--- src/rtl/usb_sie_tx_p.sv ---
// USB serial interface engine, transmit side: SYNC, NRZI with bit stuffing, EOP and abort.
// One byte of holding storage lets the producer stream packets without gaps between bytes.
module usb_sie_tx_p #(
    parameter int CLK_PER_BIT  = 4,
    parameter int STUFF_LEN    = 6,
    parameter int EOP_SE0_BITS = 2,
    parameter int IDLE_J_BITS  = 1
) (
    input  logic       clk,
    input  logic       rst,
    input  logic [7:0] tx_data,
    input  logic       tx_valid,
    input  logic       tx_abort,
    input  logic       ls_mode,
    output logic       tx_ready,
    output logic       tx_active,
    output logic       tx_done,
    output logic       tx_aborted,
    output logic       dp_tx,
    output logic       dn_tx,
    output logic       tx_oen
);

    typedef enum logic [2:0] {IDLE, SYNC, DATA, ABORT, EOP, IDLE_J} state_t;

    localparam int CW = (CLK_PER_BIT > 1) ? $clog2(CLK_PER_BIT) : 1;
    localparam int OW = $clog2(STUFF_LEN + 1);

    state_t        state;
    logic [CW-1:0] clk_cnt;
    logic [OW-1:0] ones_cnt;
    logic [7:0]    shift_reg;
    logic [7:0]    hold_data;
    logic [7:0]    bits_left;
    logic          hold_valid;
    logic          abort_pending;
    logic          aborted;
    logic          lvl_j;
    logic          ls_q;

    logic          in_pkt;
    logic          hs;
    logic          abort_now;
    logic          bit_end;
    logic          stuff_due;
    logic [7:0]    load_byte;
    logic          out_bit;
    logic          new_lvl;

    // lvl_j tracks the NRZI level as J/K; ls selects which wire carries J.
    function automatic logic [1:0] enc(input logic j, input logic ls);
        return (j ^ ls) ? 2'b10 : 2'b01;
    endfunction

    assign in_pkt    = (state == SYNC) || (state == DATA);
    assign tx_ready  = in_pkt && !hold_valid && !abort_pending;
    assign hs        = tx_valid && tx_ready && !tx_abort;
    assign abort_now = abort_pending || (tx_abort && in_pkt);
    assign bit_end   = (clk_cnt == CW'(CLK_PER_BIT - 1));
    assign stuff_due = (ones_cnt == OW'(STUFF_LEN));
    assign tx_active = tx_oen;

    // A byte arriving in the very cycle of a byte boundary is sent straight from tx_data.
    always_comb begin
        load_byte = hold_valid ? hold_data : tx_data;
        out_bit   = (bits_left == 8'd0) ? load_byte[0] : shift_reg[0];
        new_lvl   = out_bit ? lvl_j : ~lvl_j;
    end

    always_ff @(posedge clk) begin
        if (rst) begin
            state         <= IDLE;
            tx_oen        <= 1'b0;
            dp_tx         <= 1'b1;
            dn_tx         <= 1'b0;
            tx_done       <= 1'b0;
            tx_aborted    <= 1'b0;
            clk_cnt       <= '0;
            ones_cnt      <= '0;
            shift_reg     <= '0;
            hold_data     <= '0;
            bits_left     <= '0;
            hold_valid    <= 1'b0;
            abort_pending <= 1'b0;
            aborted       <= 1'b0;
            lvl_j         <= 1'b1;
            ls_q          <= 1'b0;
        end else begin
            tx_done    <= 1'b0;
            tx_aborted <= 1'b0;
            if (state != IDLE)
                clk_cnt <= bit_end ? '0 : clk_cnt + 1'b1;
            if (hs) begin
                hold_data  <= tx_data;
                hold_valid <= 1'b1;
            end
            if (tx_abort && in_pkt)
                abort_pending <= 1'b1;

            case (state)
                IDLE: begin
                    ls_q           <= ls_mode;
                    tx_oen         <= 1'b0;
                    lvl_j          <= 1'b1;
                    {dp_tx, dn_tx} <= enc(1'b1, ls_mode);
                    if (tx_valid) begin
                        // First SYNC bit is a 0, so the line goes straight to K.
                        state          <= SYNC;
                        tx_oen         <= 1'b1;
                        clk_cnt        <= '0;
                        lvl_j          <= 1'b0;
                        {dp_tx, dn_tx} <= enc(1'b0, ls_mode);
                        shift_reg      <= 8'h40;
                        bits_left      <= 8'd7;
                        ones_cnt       <= '0;
                        hold_valid     <= 1'b0;
                        abort_pending  <= 1'b0;
                        aborted        <= 1'b0;
                    end
                end
                SYNC, DATA: if (bit_end) begin
                    if (abort_now) begin
                        state         <= ABORT;
                        bits_left     <= 8'd7;
                        hold_valid    <= 1'b0;
                        abort_pending <= 1'b0;
                        aborted       <= 1'b1;
                    end else if (stuff_due) begin
                        lvl_j          <= ~lvl_j;
                        {dp_tx, dn_tx} <= enc(~lvl_j, ls_q);
                        ones_cnt       <= '0;
                    end else if (bits_left != 8'd0 || hold_valid || hs) begin
                        lvl_j          <= new_lvl;
                        {dp_tx, dn_tx} <= enc(new_lvl, ls_q);
                        ones_cnt       <= out_bit ? ones_cnt + 1'b1 : '0;
                        if (bits_left == 8'd0) begin
                            shift_reg  <= {1'b0, load_byte[7:1]};
                            bits_left  <= 8'd7;
                            hold_valid <= 1'b0;
                            state      <= DATA;
                        end else begin
                            shift_reg <= shift_reg >> 1;
                            bits_left <= bits_left - 1'b1;
                        end
                    end else begin
                        state          <= EOP;
                        {dp_tx, dn_tx} <= 2'b00;
                        bits_left      <= 8'(EOP_SE0_BITS - 1);
                    end
                end
                ABORT: if (bit_end) begin
                    if (bits_left != 8'd0) begin
                        bits_left <= bits_left - 1'b1;
                    end else begin
                        state          <= EOP;
                        {dp_tx, dn_tx} <= 2'b00;
                        bits_left      <= 8'(EOP_SE0_BITS - 1);
                    end
                end
                EOP: if (bit_end) begin
                    if (bits_left != 8'd0) begin
                        bits_left <= bits_left - 1'b1;
                    end else begin
                        state          <= IDLE_J;
                        lvl_j          <= 1'b1;
                        {dp_tx, dn_tx} <= enc(1'b1, ls_q);
                        bits_left      <= 8'(IDLE_J_BITS - 1);
                    end
                end
                IDLE_J: if (bit_end) begin
                    if (bits_left != 8'd0) begin
                        bits_left <= bits_left - 1'b1;
                    end else begin
                        state      <= IDLE;
                        tx_oen     <= 1'b0;
                        tx_done    <= 1'b1;
                        tx_aborted <= aborted;
                    end
                end
                default: state <= IDLE;
            endcase
        end
    end

endmodule

--- config.mk ---
export PLATFORM = ihp-sg13g2
export DESIGN_NAME = usb_sie_tx_p
export DESIGN_NICKNAME = d
export VERILOG_FILES = /design/src/rtl/usb_sie_tx_p.sv
export SDC_FILE = /design/constraint.sdc
export NUM_CORES = 1
export LEC_CHECK = 0
export ABC_CLOCK_PERIOD_IN_PS = 2400
export BUFFER_PORTS_ARGS = -buffer_cell sg13g2_buf_2
export CAP_MARGIN = 0
export CORE_UTILIZATION = 38
export DETAILED_ROUTE_END_ITERATION = 7
export PLACE_DENSITY = 0.65
export SLEW_MARGIN = 30
export SYNTH_ARGS = -nofsm -noshare
export SYNTH_HDL_FRONTEND = slang
export SYNTH_SLANG_ARGS = --single-unit
--- constraint.sdc ---
create_clock -name clk -period 2.4 [get_ports clk]
set_clock_uncertainty 0.15 [all_clocks]
set_input_delay 0.12 -clock clk [delete_from_list [all_inputs] [get_ports clk]]
set_output_delay 0.12 -clock clk [all_outputs]
set_load 0.02 [all_outputs]
==> flow_metrics.env, run 1 <==
export IMPL_grt_util_metal3_pct=9.154
export IMPL_layout_common_cells="a21oi_1 (50), dfrbpq_1 (41), tiehi (41)"
export IMPL_drv_fanout=0
export IMPL_static_leakage_power_nw=429.5
export IMPL_grt_pass1_vias=2556
export IMPL_rows=29
export IMPL_finalSetupTns_ps=0
export IMPL_worst_slew_pin_slew_ps=451.8
export IMPL_synth_seq_cells=41
export IMPL_yosysUniqueCellTypes=30
export IMPL_synthCells=336
export IMPL_h_tree_depth=3
export IMPL_drt_initial_drc_count=187
export IMPL_grt_use_total_pct=5.990
export IMPL_timing_hold_violations_final=0
export IMPL_grt_start_max_net_pins=9
export IMPL_use_metal4_pct=0
export IMPL_ys_top_cells_by_area="dfrbpq_1 (42%), a21oi_1 (9.5%), nor3_1 (5.3%)"
export IMPL_endpoint_kind="flop"
export IMPL_gr_max_usage_layer="Metal2"
export IMPL_yosys_warnings=1
export IMPL_crit_fanout=8
export IMPL_syn_area_sq_um=4781
export IMPL_pin_count=20
export IMPL_first_pass_iters=4
export IMPL_grt_overflow=0
export IMPL_rsz0062_at_grt="false"
export IMPL_dieArea_sq_um=21660
export IMPL_grt_pass1_wl_um=15190
export IMPL_nNetsFinal=432
export IMPL_clock_sinks=41
export IMPL_fmaxAchievable_mhz=507.3
export IMPL_worst_setup_path_type="flop to flop"
export IMPL_antenna_left=0
export IMPL_outcome="finished clean"
export IMPL_numPortBuffers=19
export IMPL_tap_cells=0
export IMPL_cts_tree="done"
export IMPL_post_route_drc_count=0
export IMPL_die_h_um=147.2
export IMPL_die_w_um=147.2
export IMPL_ys_flop_type="dfrbpq_1"
export IMPL_yosys_area_top_type="dfrbpq_1"
export IMPL_worst_ep_arrival_time_ps=1930
export IMPL_vias_per_cell=5.917
export IMPL_relSlewSlack_pct=81.98
export IMPL_wl_um=8985
export IMPL_cts_root_buf="buf_4"
export IMPL_ys_seq_area_share_pct=42.01
export IMPL_layout_setup_ws_ps=428.9
export IMPL_syn_to_final_growth_pct=17.08
export IMPL_metal2_usage_pct=15.57
export IMPL_tritoncts_num_buffers=9
export IMPL_postSynthAreaPerCell_sq_um=14.23
export IMPL_finalMaxSlewViolations=0
export IMPL_dp_hpwl_um=6821
export IMPL_coreArea_sq_um=12260
export IMPL_min_period_ps=1971
export IMPL_antenna_found_initial=0
export IMPL_startpoint_type="flop"
export IMPL_num_vias=2509
export IMPL_clockBufferDepth=2
export IMPL_vdd_drop_max_mv=4.084
export IMPL_finalSetupViolations=0
export IMPL_hold_class="input pin to flop"
export IMPL_start_util_pct=39.00
export IMPL_final_common_cell="a21oi_1"
export IMPL_clk_latency_ps=230
export IMPL_cts_repair_resized=0
export IMPL_cp_data_required_time_ps=2360
export IMPL_gp_congestion=0.4898
export IMPL_pre_cts_slack_ps=499.7
export IMPL_synth_top_area_share_pct=42.01
export IMPL_drv_cap=0
export IMPL_fin_crit_sh_pct=82.13
export IMPL_clk_pin_slew_ps=40
export IMPL_p_per_area_nw_per_um2=475.7
export IMPL_fill_cells=783
export IMPL_drive_above_1_share_pct=7.783
export IMPL_antenna_cells=0
export IMPL_wire_per_inst_um=21.19
==> where the power goes <==
| part | internal (mW) | total (mW) | switching (mW) |
|---|---|---|---|
| logic | 0.440 | 1.17 | 0.730 |
| clock network | 0.146 | 0.309 | 0.162 |
| registers | 1.11 | 1.18 | 0.0752 |
==> repair_timing <==
item	CTS	global route
hold buffers	11	0
setup buffers	0	0
hold endpoints to repair	11	0
endpoints found under the setup margin	0	0
==> worst paths after layout <==
| path | from | endpoint | slack, ps | cells past startpoint |
|---|---|---|---|---|
| setup / recovery | state[1] | shift_reg[0] | 430 | 7 |
| hold / removal | tx_valid | tx_active | 130 | 4 |
| setup reg to reg | state[1] | shift_reg[0] | 430 | 7 |
| hold reg to reg | aborted | tx_aborted | 140 | 1 |
==> final cells by class <==
| cell class | instances | area (sq um) | area share [%] |
|---|---|---|---|
| timing repair buffer | 51 | 504.4 | 9.011 |
| inverter | 12 | 65.32 | 1.167 |
| tie | 41 | 297.6 | 5.316 |
| sequential | 41 | 2009 | 35.88 |
| multi-input combinational | 263 | 2553 | 45.61 |
| clock buffer | 9 | 130.6 | 2.334 |
| clock inverter | 7 | 38.10 | 0.6807 |
==> metrics by stage <==
stage	std cells	hold slack (ps)	total power, mW	cell area, sq um	util [%]
after floorplan	376	75.76	2.060	5071	-
after CTS	424	101.5	2.664	5597	45.66
after detailed placement	397	99.98	2.335	5249	42.81
after global placement	397	96.65	2.326	5249	42.81
final	424	130.4	2.663	5597	45.66
after global routing	424	111.1	2.851	5597	45.66
==> worst max-delay path, cell delays in order, from the launching register on <==
cell      delay, ps
dfrbpq_1        240
buf_1           200
xnor2_1         160
nor4_1          310
nor3_1          210
o21ai_1         220
nand2_2         190
mux2_1          170
==> cells in the mapped netlist (3+ instances only) <==
master and number:
nand3_1 8, mux2_1 11, a21oi_1 50, a21o_1 4, nand2_1 33, o21ai_1 27
a22oi_1 5, nand3b_1 4, nand4_1 3, dfrbpq_1 41, xor2_1 3, nor4_1 4
nor2b_1 7, inv_1 12, nor2_1 27, buf_1 17, a221oi_1 5, nand2b_1 11
nor3_1 28, nor4_2 3, and2_1 15, and3_1 3, or4_1 3, or2_1 4
==> per-layer routing <==
layer   vias up  wire [um]
Metal1     1339          -
Metal2     1128       4867
Metal3       42       3864
Metal4        0        254
Metal5        -          0
==> kinds of logic after synthesis <==
kind of cell,share of synthesized area [%]
AOI/OAI and AO/OA,18.33
xor gates and xnor gates,1.214
buffers and inverters,4.440
DFF,42.01
muxes,4.175
other,0.1518
and+or+nand+nor,29.68
Power figures use the tool's default switching activity.
==> run 2: changes to the inputs <==
- ABC_AREA: default -> 1
- ABC_CLOCK_PERIOD_IN_PS: 2400 -> 2100
- clock period: 2.4 -> 2.1 ns (I/O delays scaled with it)
==> flow_metrics.env, run 2 <==
export IMPL_yosys_warnings=1
export IMPL_hold_ws_ps=133.0
export IMPL_cts_repair_resized=0
export IMPL_grt_start_max_net_pins=9
export IMPL_clockBufferDepth=2
export IMPL_clk_latency_ps=230
export IMPL_final_design_area_no_fill_sq_um=5225
export IMPL_pin_count=20
export IMPL_r2r_cells=11
export IMPL_nNetsFinal=426
export IMPL_first_pass_iters=4
export IMPL_drt_initial_drc_count=132
export IMPL_die_h_um=142.8
export IMPL_grt_overflow=0
export IMPL_power_share_sequential_pct=48.2
export IMPL_tritoncts_num_buffers=9
export IMPL_synth_top_area_share_pct=45.48
export IMPL_fmaxAchievable_mhz=538.7
export IMPL_drv_fanout=0
export IMPL_layout_common_cells="inv_1 (55), a21oi_1 (54), nand2_1 (43)"
export IMPL_wl_metal3_um=3270
export IMPL_switching_share_pct=35.58
export IMPL_drive_above_1_share_pct=9.330
export IMPL_rows=28
export IMPL_crit_path_end="shift_reg[5]"
export IMPL_wl_um=7890
export IMPL_p_clk_share_pct=11.5
export IMPL_postCtsSetupBuffers=0
export IMPL_yosysUniqueCellTypes=28
export IMPL_outcome="finished clean"
export IMPL_worst_setup_path_type="flop to flop"
export IMPL_p_per_area_nw_per_um2=596.6
export IMPL_cts_root_buf="buf_4"
export IMPL_crit_fanout=8
export IMPL_vdd_drop_max_mv=9.300
export IMPL_dieArea_sq_um=20390
export IMPL_wire_per_inst_um=18.88
export IMPL_tap_cells=0
export IMPL_finalMaxSlewViolations=0
export IMPL_die_w_um=142.8
export IMPL_r2r_start="bits_left[0]"
export IMPL_relSlewSlack_pct=88.91
export IMPL_syn_to_final_growth_pct=18.32
export IMPL_h_tree_depth=3
export IMPL_min_path_cells=1
export IMPL_antenna_cells=0
export IMPL_cp_data_required_time_ps=2050
export IMPL_endpoint_kind="flop"
export IMPL_wl_metal2_um=4437
export IMPL_static_leakage_power_nw=397.5
export IMPL_yosys_area_top_type="dfrbpq_1"
export IMPL_fin_total_pwr_mw=3.117
export IMPL_internal_power_mw=2.008
export IMPL_hold_class="flop to flop"
export IMPL_final_util_pct=45.92
export IMPL_p_switching_mw=1.109
export IMPL_timing_hold_violations_final=0
export IMPL_final_common_cell="inv_1"
export IMPL_gp_congestion=0.4581
export IMPL_syn_area_sq_um=4416
export IMPL_post_route_drc_count=0
export IMPL_dp_cells=390
export IMPL_ys_seq_area_share_pct=45.48
export IMPL_grt_pass1_vias=2228
export IMPL_synthTopCellsByCount="a21oi_1 (54), inv_1 (48), nand2_1 (43), dfrbpq_1 (41), o21ai_1 (35)"
export IMPL_clock_sinks=41
export IMPL_postSynthAreaPerCell_sq_um=13.38
export IMPL_combPwrFrac_pct=40.3
export IMPL_grt_pass1_wl_um=12900
export IMPL_yosysMostFrequentCell="a21oi_1"
export IMPL_drv_cap=0
export IMPL_start_util_pct=38.81
export IMPL_crit_start="bits_left[0]"
export IMPL_pre_cts_slack_ps=270.7
export IMPL_antenna_left=0
export IMPL_dp_hpwl_um=6094
export IMPL_coreArea_sq_um=11380
export IMPL_r2r_end="shift_reg[5]"
export IMPL_placed_cell_area_sq_um=4861
export IMPL_grt_use_total_pct=5.616
export IMPL_worst_slew_pin_slew_ps=278.0
export IMPL_ys_flop_type="dfrbpq_1"
export IMPL_startpoint_type="flop"
export IMPL_finalSetupViolations=0
export IMPL_finalNonFillerCells=418
export IMPL_numPortBuffers=19
export IMPL_min_period_ps=1856
export IMPL_fin_crit_sh_pct=88.40
export IMPL_num_vias=2273
export IMPL_antenna_found_initial=0
export IMPL_metal4_length_um=166
export IMPL_clk_pin_slew_ps=40
export IMPL_finalSetupTns_ps=0
export IMPL_worst_ep_arrival_time_ps=1810
export IMPL_synth_seq_cells=41
export IMPL_synthCells=330
export IMPL_layout_setup_ws_ps=243.6
export IMPL_r2r_slack_ps=240
export IMPL_ys_top_cells_by_area="dfrbpq_1 (45%), a21oi_1 (11%), o21ai_1 (7.2%)"
export IMPL_vias_per_cell=5.438
export IMPL_rsz0062_at_grt="false"
export IMPL_cts_tree="done"
-- run 2: worst min-delay path by stage --
stage               startpoint         end  slack (ps)
floorplan                  rst     tx_done          20
global placement       aborted  tx_aborted         120
detailed placement     aborted  tx_aborted         120
CTS                    aborted  tx_aborted         140
global route           aborted  tx_aborted         150
finish                 aborted  tx_aborted         130
-- run 2: area by class of cell --
type	instances	area (sq um)
clock buffer	9	130.6
clock inverter	7	38.10
fill	724	6154
inverter	51	283.0
multi-input combinational	224	1998
sequential	41	2009
tie	41	297.6
timing repair buffer	45	469.9
-- run 2: cell families after synthesis --
| family | Yosys count | synth area share (%) |
|---|---|---|
| AOI/OAI and AO/OA | 100 | 21.53 |
| xor gates and xnor gates | 3 | 0.9860 |
| other | 1 | 0.1643 |
| DFF | 41 | 45.48 |
| buffers and inverters | 64 | 9.121 |
| and+or+nand+nor | 121 | 22.72 |
-- run 2: what timing repair did --
item / 4_1_cts / 5_1_grt
hold endpoints to repair: 15 / 0
hold buffers: 12 / 0
setup endpoints to repair: 0 / 0
-- run 2: metal layers --
metal / global-route usage (%) / vias to the layer above / part of all wire (%)
Metal3: 8.573 / 33 / 41
Metal4: 0 / 2 / 2.1
Metal5: 0 / - / 0.20
Metal2: 14.57 / 996 / 56
Metal1: - / 1242 / -
-- run 2: power groups by stage --
stage                     combinational [mW]  clock [mW]  sequential [mW]
after CTS                               1.26       0.369             1.51
after floorplan                        0.992           0             1.50
after global routing                    1.42       0.405             1.52
after detailed placement                1.24           0             1.52
final                                   1.26       0.358             1.50
after global placement                  1.22           0             1.51
-- run 2: critical path: stages, from the launching register on --
cell and delay (ps):
dfrbpq_1 210, nor2_2 100, nand4_1 220, nor3_2 190, nand2_2 180, nor2_2 170
o21ai_1 80, nand2_1 80, inv_2 50, buf_1 140, o21ai_1 120, a21oi_1 50
==> run 3: changes to the inputs <==
- PLACE_DENSITY: 0.65 -> 0.64
==> flow_metrics.env, run 3 (synthesis gave the netlist of run 2 again) <==
export IMPL_outcome="finished clean"
export IMPL_start_util_pct=38.81
export IMPL_antenna_left=0
export IMPL_startpoint_type="flop"
export IMPL_antenna_found_initial=0
export IMPL_worst_setup_path_type="flop to flop"
export IMPL_static_leakage_power_nw=398.9
export IMPL_gp_congestion=0.4653
export IMPL_finalNonFillerCells=416
export IMPL_coreArea_sq_um=11380
export IMPL_layout_setup_ws_ps=235.7
export IMPL_die_h_um=142.8
export IMPL_fill_cells=722
export IMPL_drive_above_1_share_pct=9.375
export IMPL_rsz0062_at_grt="false"
export IMPL_critPathSlowestCell="nand4_1"
export IMPL_internal_power_mw=2.007
export IMPL_drt_initial_drc_count=178
export IMPL_holdPathEnd="tx_aborted"
export IMPL_finalSetupTns_ps=0
export IMPL_vdd_drop_max_mv=15.58
export IMPL_numPortBuffers=19
export IMPL_dp_cells=388
export IMPL_p_switching_mw=1.118
export IMPL_crit_fanout=7
export IMPL_grt_start_max_net_pins=9
export IMPL_first_pass_iters=4
export IMPL_grt_pass1_wl_um=13280
export IMPL_antenna_cells=0
export IMPL_max_stage_delay_ps=230
export IMPL_num_vias=2341
export IMPL_syn_to_final_growth_pct=18.00
export IMPL_relSlewSlack_pct=88.87
export IMPL_postCtsSetupBuffers=0
export IMPL_grt_overflow=0
export IMPL_tritoncts_num_buffers=9
export IMPL_fin_crit_sh_pct=88.78
export IMPL_r2r_slack_ps=240
export IMPL_die_w_um=142.8
export IMPL_fmaxAchievable_mhz=536.4
export IMPL_drv_cap=0
export IMPL_clock_sinks=41
export IMPL_p_per_area_nw_per_um2=599.7
export IMPL_pin_count=20
export IMPL_tap_cells=0
export IMPL_rows=28
export IMPL_wire_per_inst_um=19.26
export IMPL_grt_pass1_vias=2358
export IMPL_dp_hpwl_um=6236
export IMPL_clockBufferDepth=2
export IMPL_nNetsFinal=424
export IMPL_finalSetupViolations=0
export IMPL_final_util_pct=45.79
export IMPL_min_period_ps=1864
export IMPL_drv_fanout=0
export IMPL_crit_chain="nor2_2 > nand4_1 > nor3_2 > nand2_2 > nor2_2 > o21ai_1 > nand2_1 > inv_2 > buf_1 > o21ai_1 > a21oi_1"
export IMPL_min_path_cells=1
export IMPL_worst_ep_arrival_time_ps=1830
export IMPL_min_from="aborted"
export IMPL_cts_root_buf="buf_4"
export IMPL_layout_common_cells="inv_1 (55), a21oi_1 (54), nand2_1 (43)"
export IMPL_h_tree_depth=3
export IMPL_r2r_cells=11
export IMPL_grt_use_total_pct=5.836
export IMPL_combPwrFrac_pct=40.5
export IMPL_dieArea_sq_um=20390
export IMPL_clk_pin_slew_ps=50
export IMPL_finalMaxSlewViolations=0
export IMPL_p_clk_share_pct=11.3
export IMPL_r2r_start="bits_left[0]"
export IMPL_post_route_drc_count=0
export IMPL_worst_slew_pin_slew_ps=279.0
export IMPL_wl_um=8011
export IMPL_cp_data_required_time_ps=2060
export IMPL_clk_latency_ps=230
export IMPL_pre_cts_slack_ps=258.1
export IMPL_hold_class="flop to flop"
export IMPL_power_share_sequential_pct=48.2
export IMPL_switching_share_pct=35.77
export IMPL_cts_tree="done"
export IMPL_timing_hold_violations_final=0
export IMPL_final_common_cell="inv_1"
export IMPL_r2r_end="shift_reg[4]"
export IMPL_endpoint_kind="flop"
export IMPL_vias_per_cell=5.627
-- run 3: per-stage QoR --
step	hold slack, ps	total power, mW	area [sq um]
2_1_floorplan	18.52	2.492	4707
5_1_grt	172.1	3.384	5211
3_5_place_dp	130.1	2.764	4846
3_3_place_gp	125.4	2.737	4846
4_1_cts	143.1	3.149	5211
6_report	136.9	3.125	5211
-- run 3: worst max-delay path by stage --
stage / from / end / slack, ps / cells past startpoint
2_1_floorplan: state[1] / hold_data[4] / 510 / 9
3_3_place_gp: bits_left[0] / shift_reg[2] / 380 / 11
3_5_place_dp: bits_left[0] / shift_reg[4] / 260 / 11
4_1_cts: bits_left[0] / shift_reg[4] / 250 / 11
5_1_grt: bits_left[0] / shift_reg[4] / 60 / 11
6_report: bits_left[0] / shift_reg[4] / 240 / 11
-- run 3: power by group through the flow --
stage	Combinational, mW	Sequential (mW)	Clock (mW)
3_5_place_dp	1.24	1.52	0
4_1_cts	1.27	1.51	0.375
2_1_floorplan	0.992	1.50	0
3_3_place_gp	1.22	1.52	0
5_1_grt	1.45	1.53	0.410
6_report	1.27	1.51	0.354
-- run 3: critical path: cells and delay by family, from the launching register on --
kind	cells	cell delay, ps
AND/OR/NAND/NOR	6	920
AO/OA/AOI/OAI	3	260
flip-flops	1	210
buffers and inverters	2	200
-- run 3: layout make-up --
type | instances | area [sq um] | share of cell area (%)
Sequential cell | 41 | 2009 | 38.54
Multi-Input combinational cell | 224 | 1998 | 38.34
Timing Repair Buffer | 43 | 455.4 | 8.740
Tie cell | 41 | 297.6 | 5.710
Inverter | 51 | 283.0 | 5.432
Clock buffer | 9 | 130.6 | 2.507
Clock inverter | 7 | 38.10 | 0.7312
-- run 3: layer usage --
metal   vias up  GRT usage (%)  wire length (um)
Metal1     1247              -                 -
Metal2     1008          15.10              4132
Metal5        -              0                 0
Metal3       86          8.873              3372
Metal4        0        0.09122               506
-- run 3: repair_timing --
| action | CTS | global route |
|---|---|---|
| hold buffers | 12 | 0 |
| gates resized for setup | 0 | 0 |
| hold endpoints to repair | 16 | 0 |
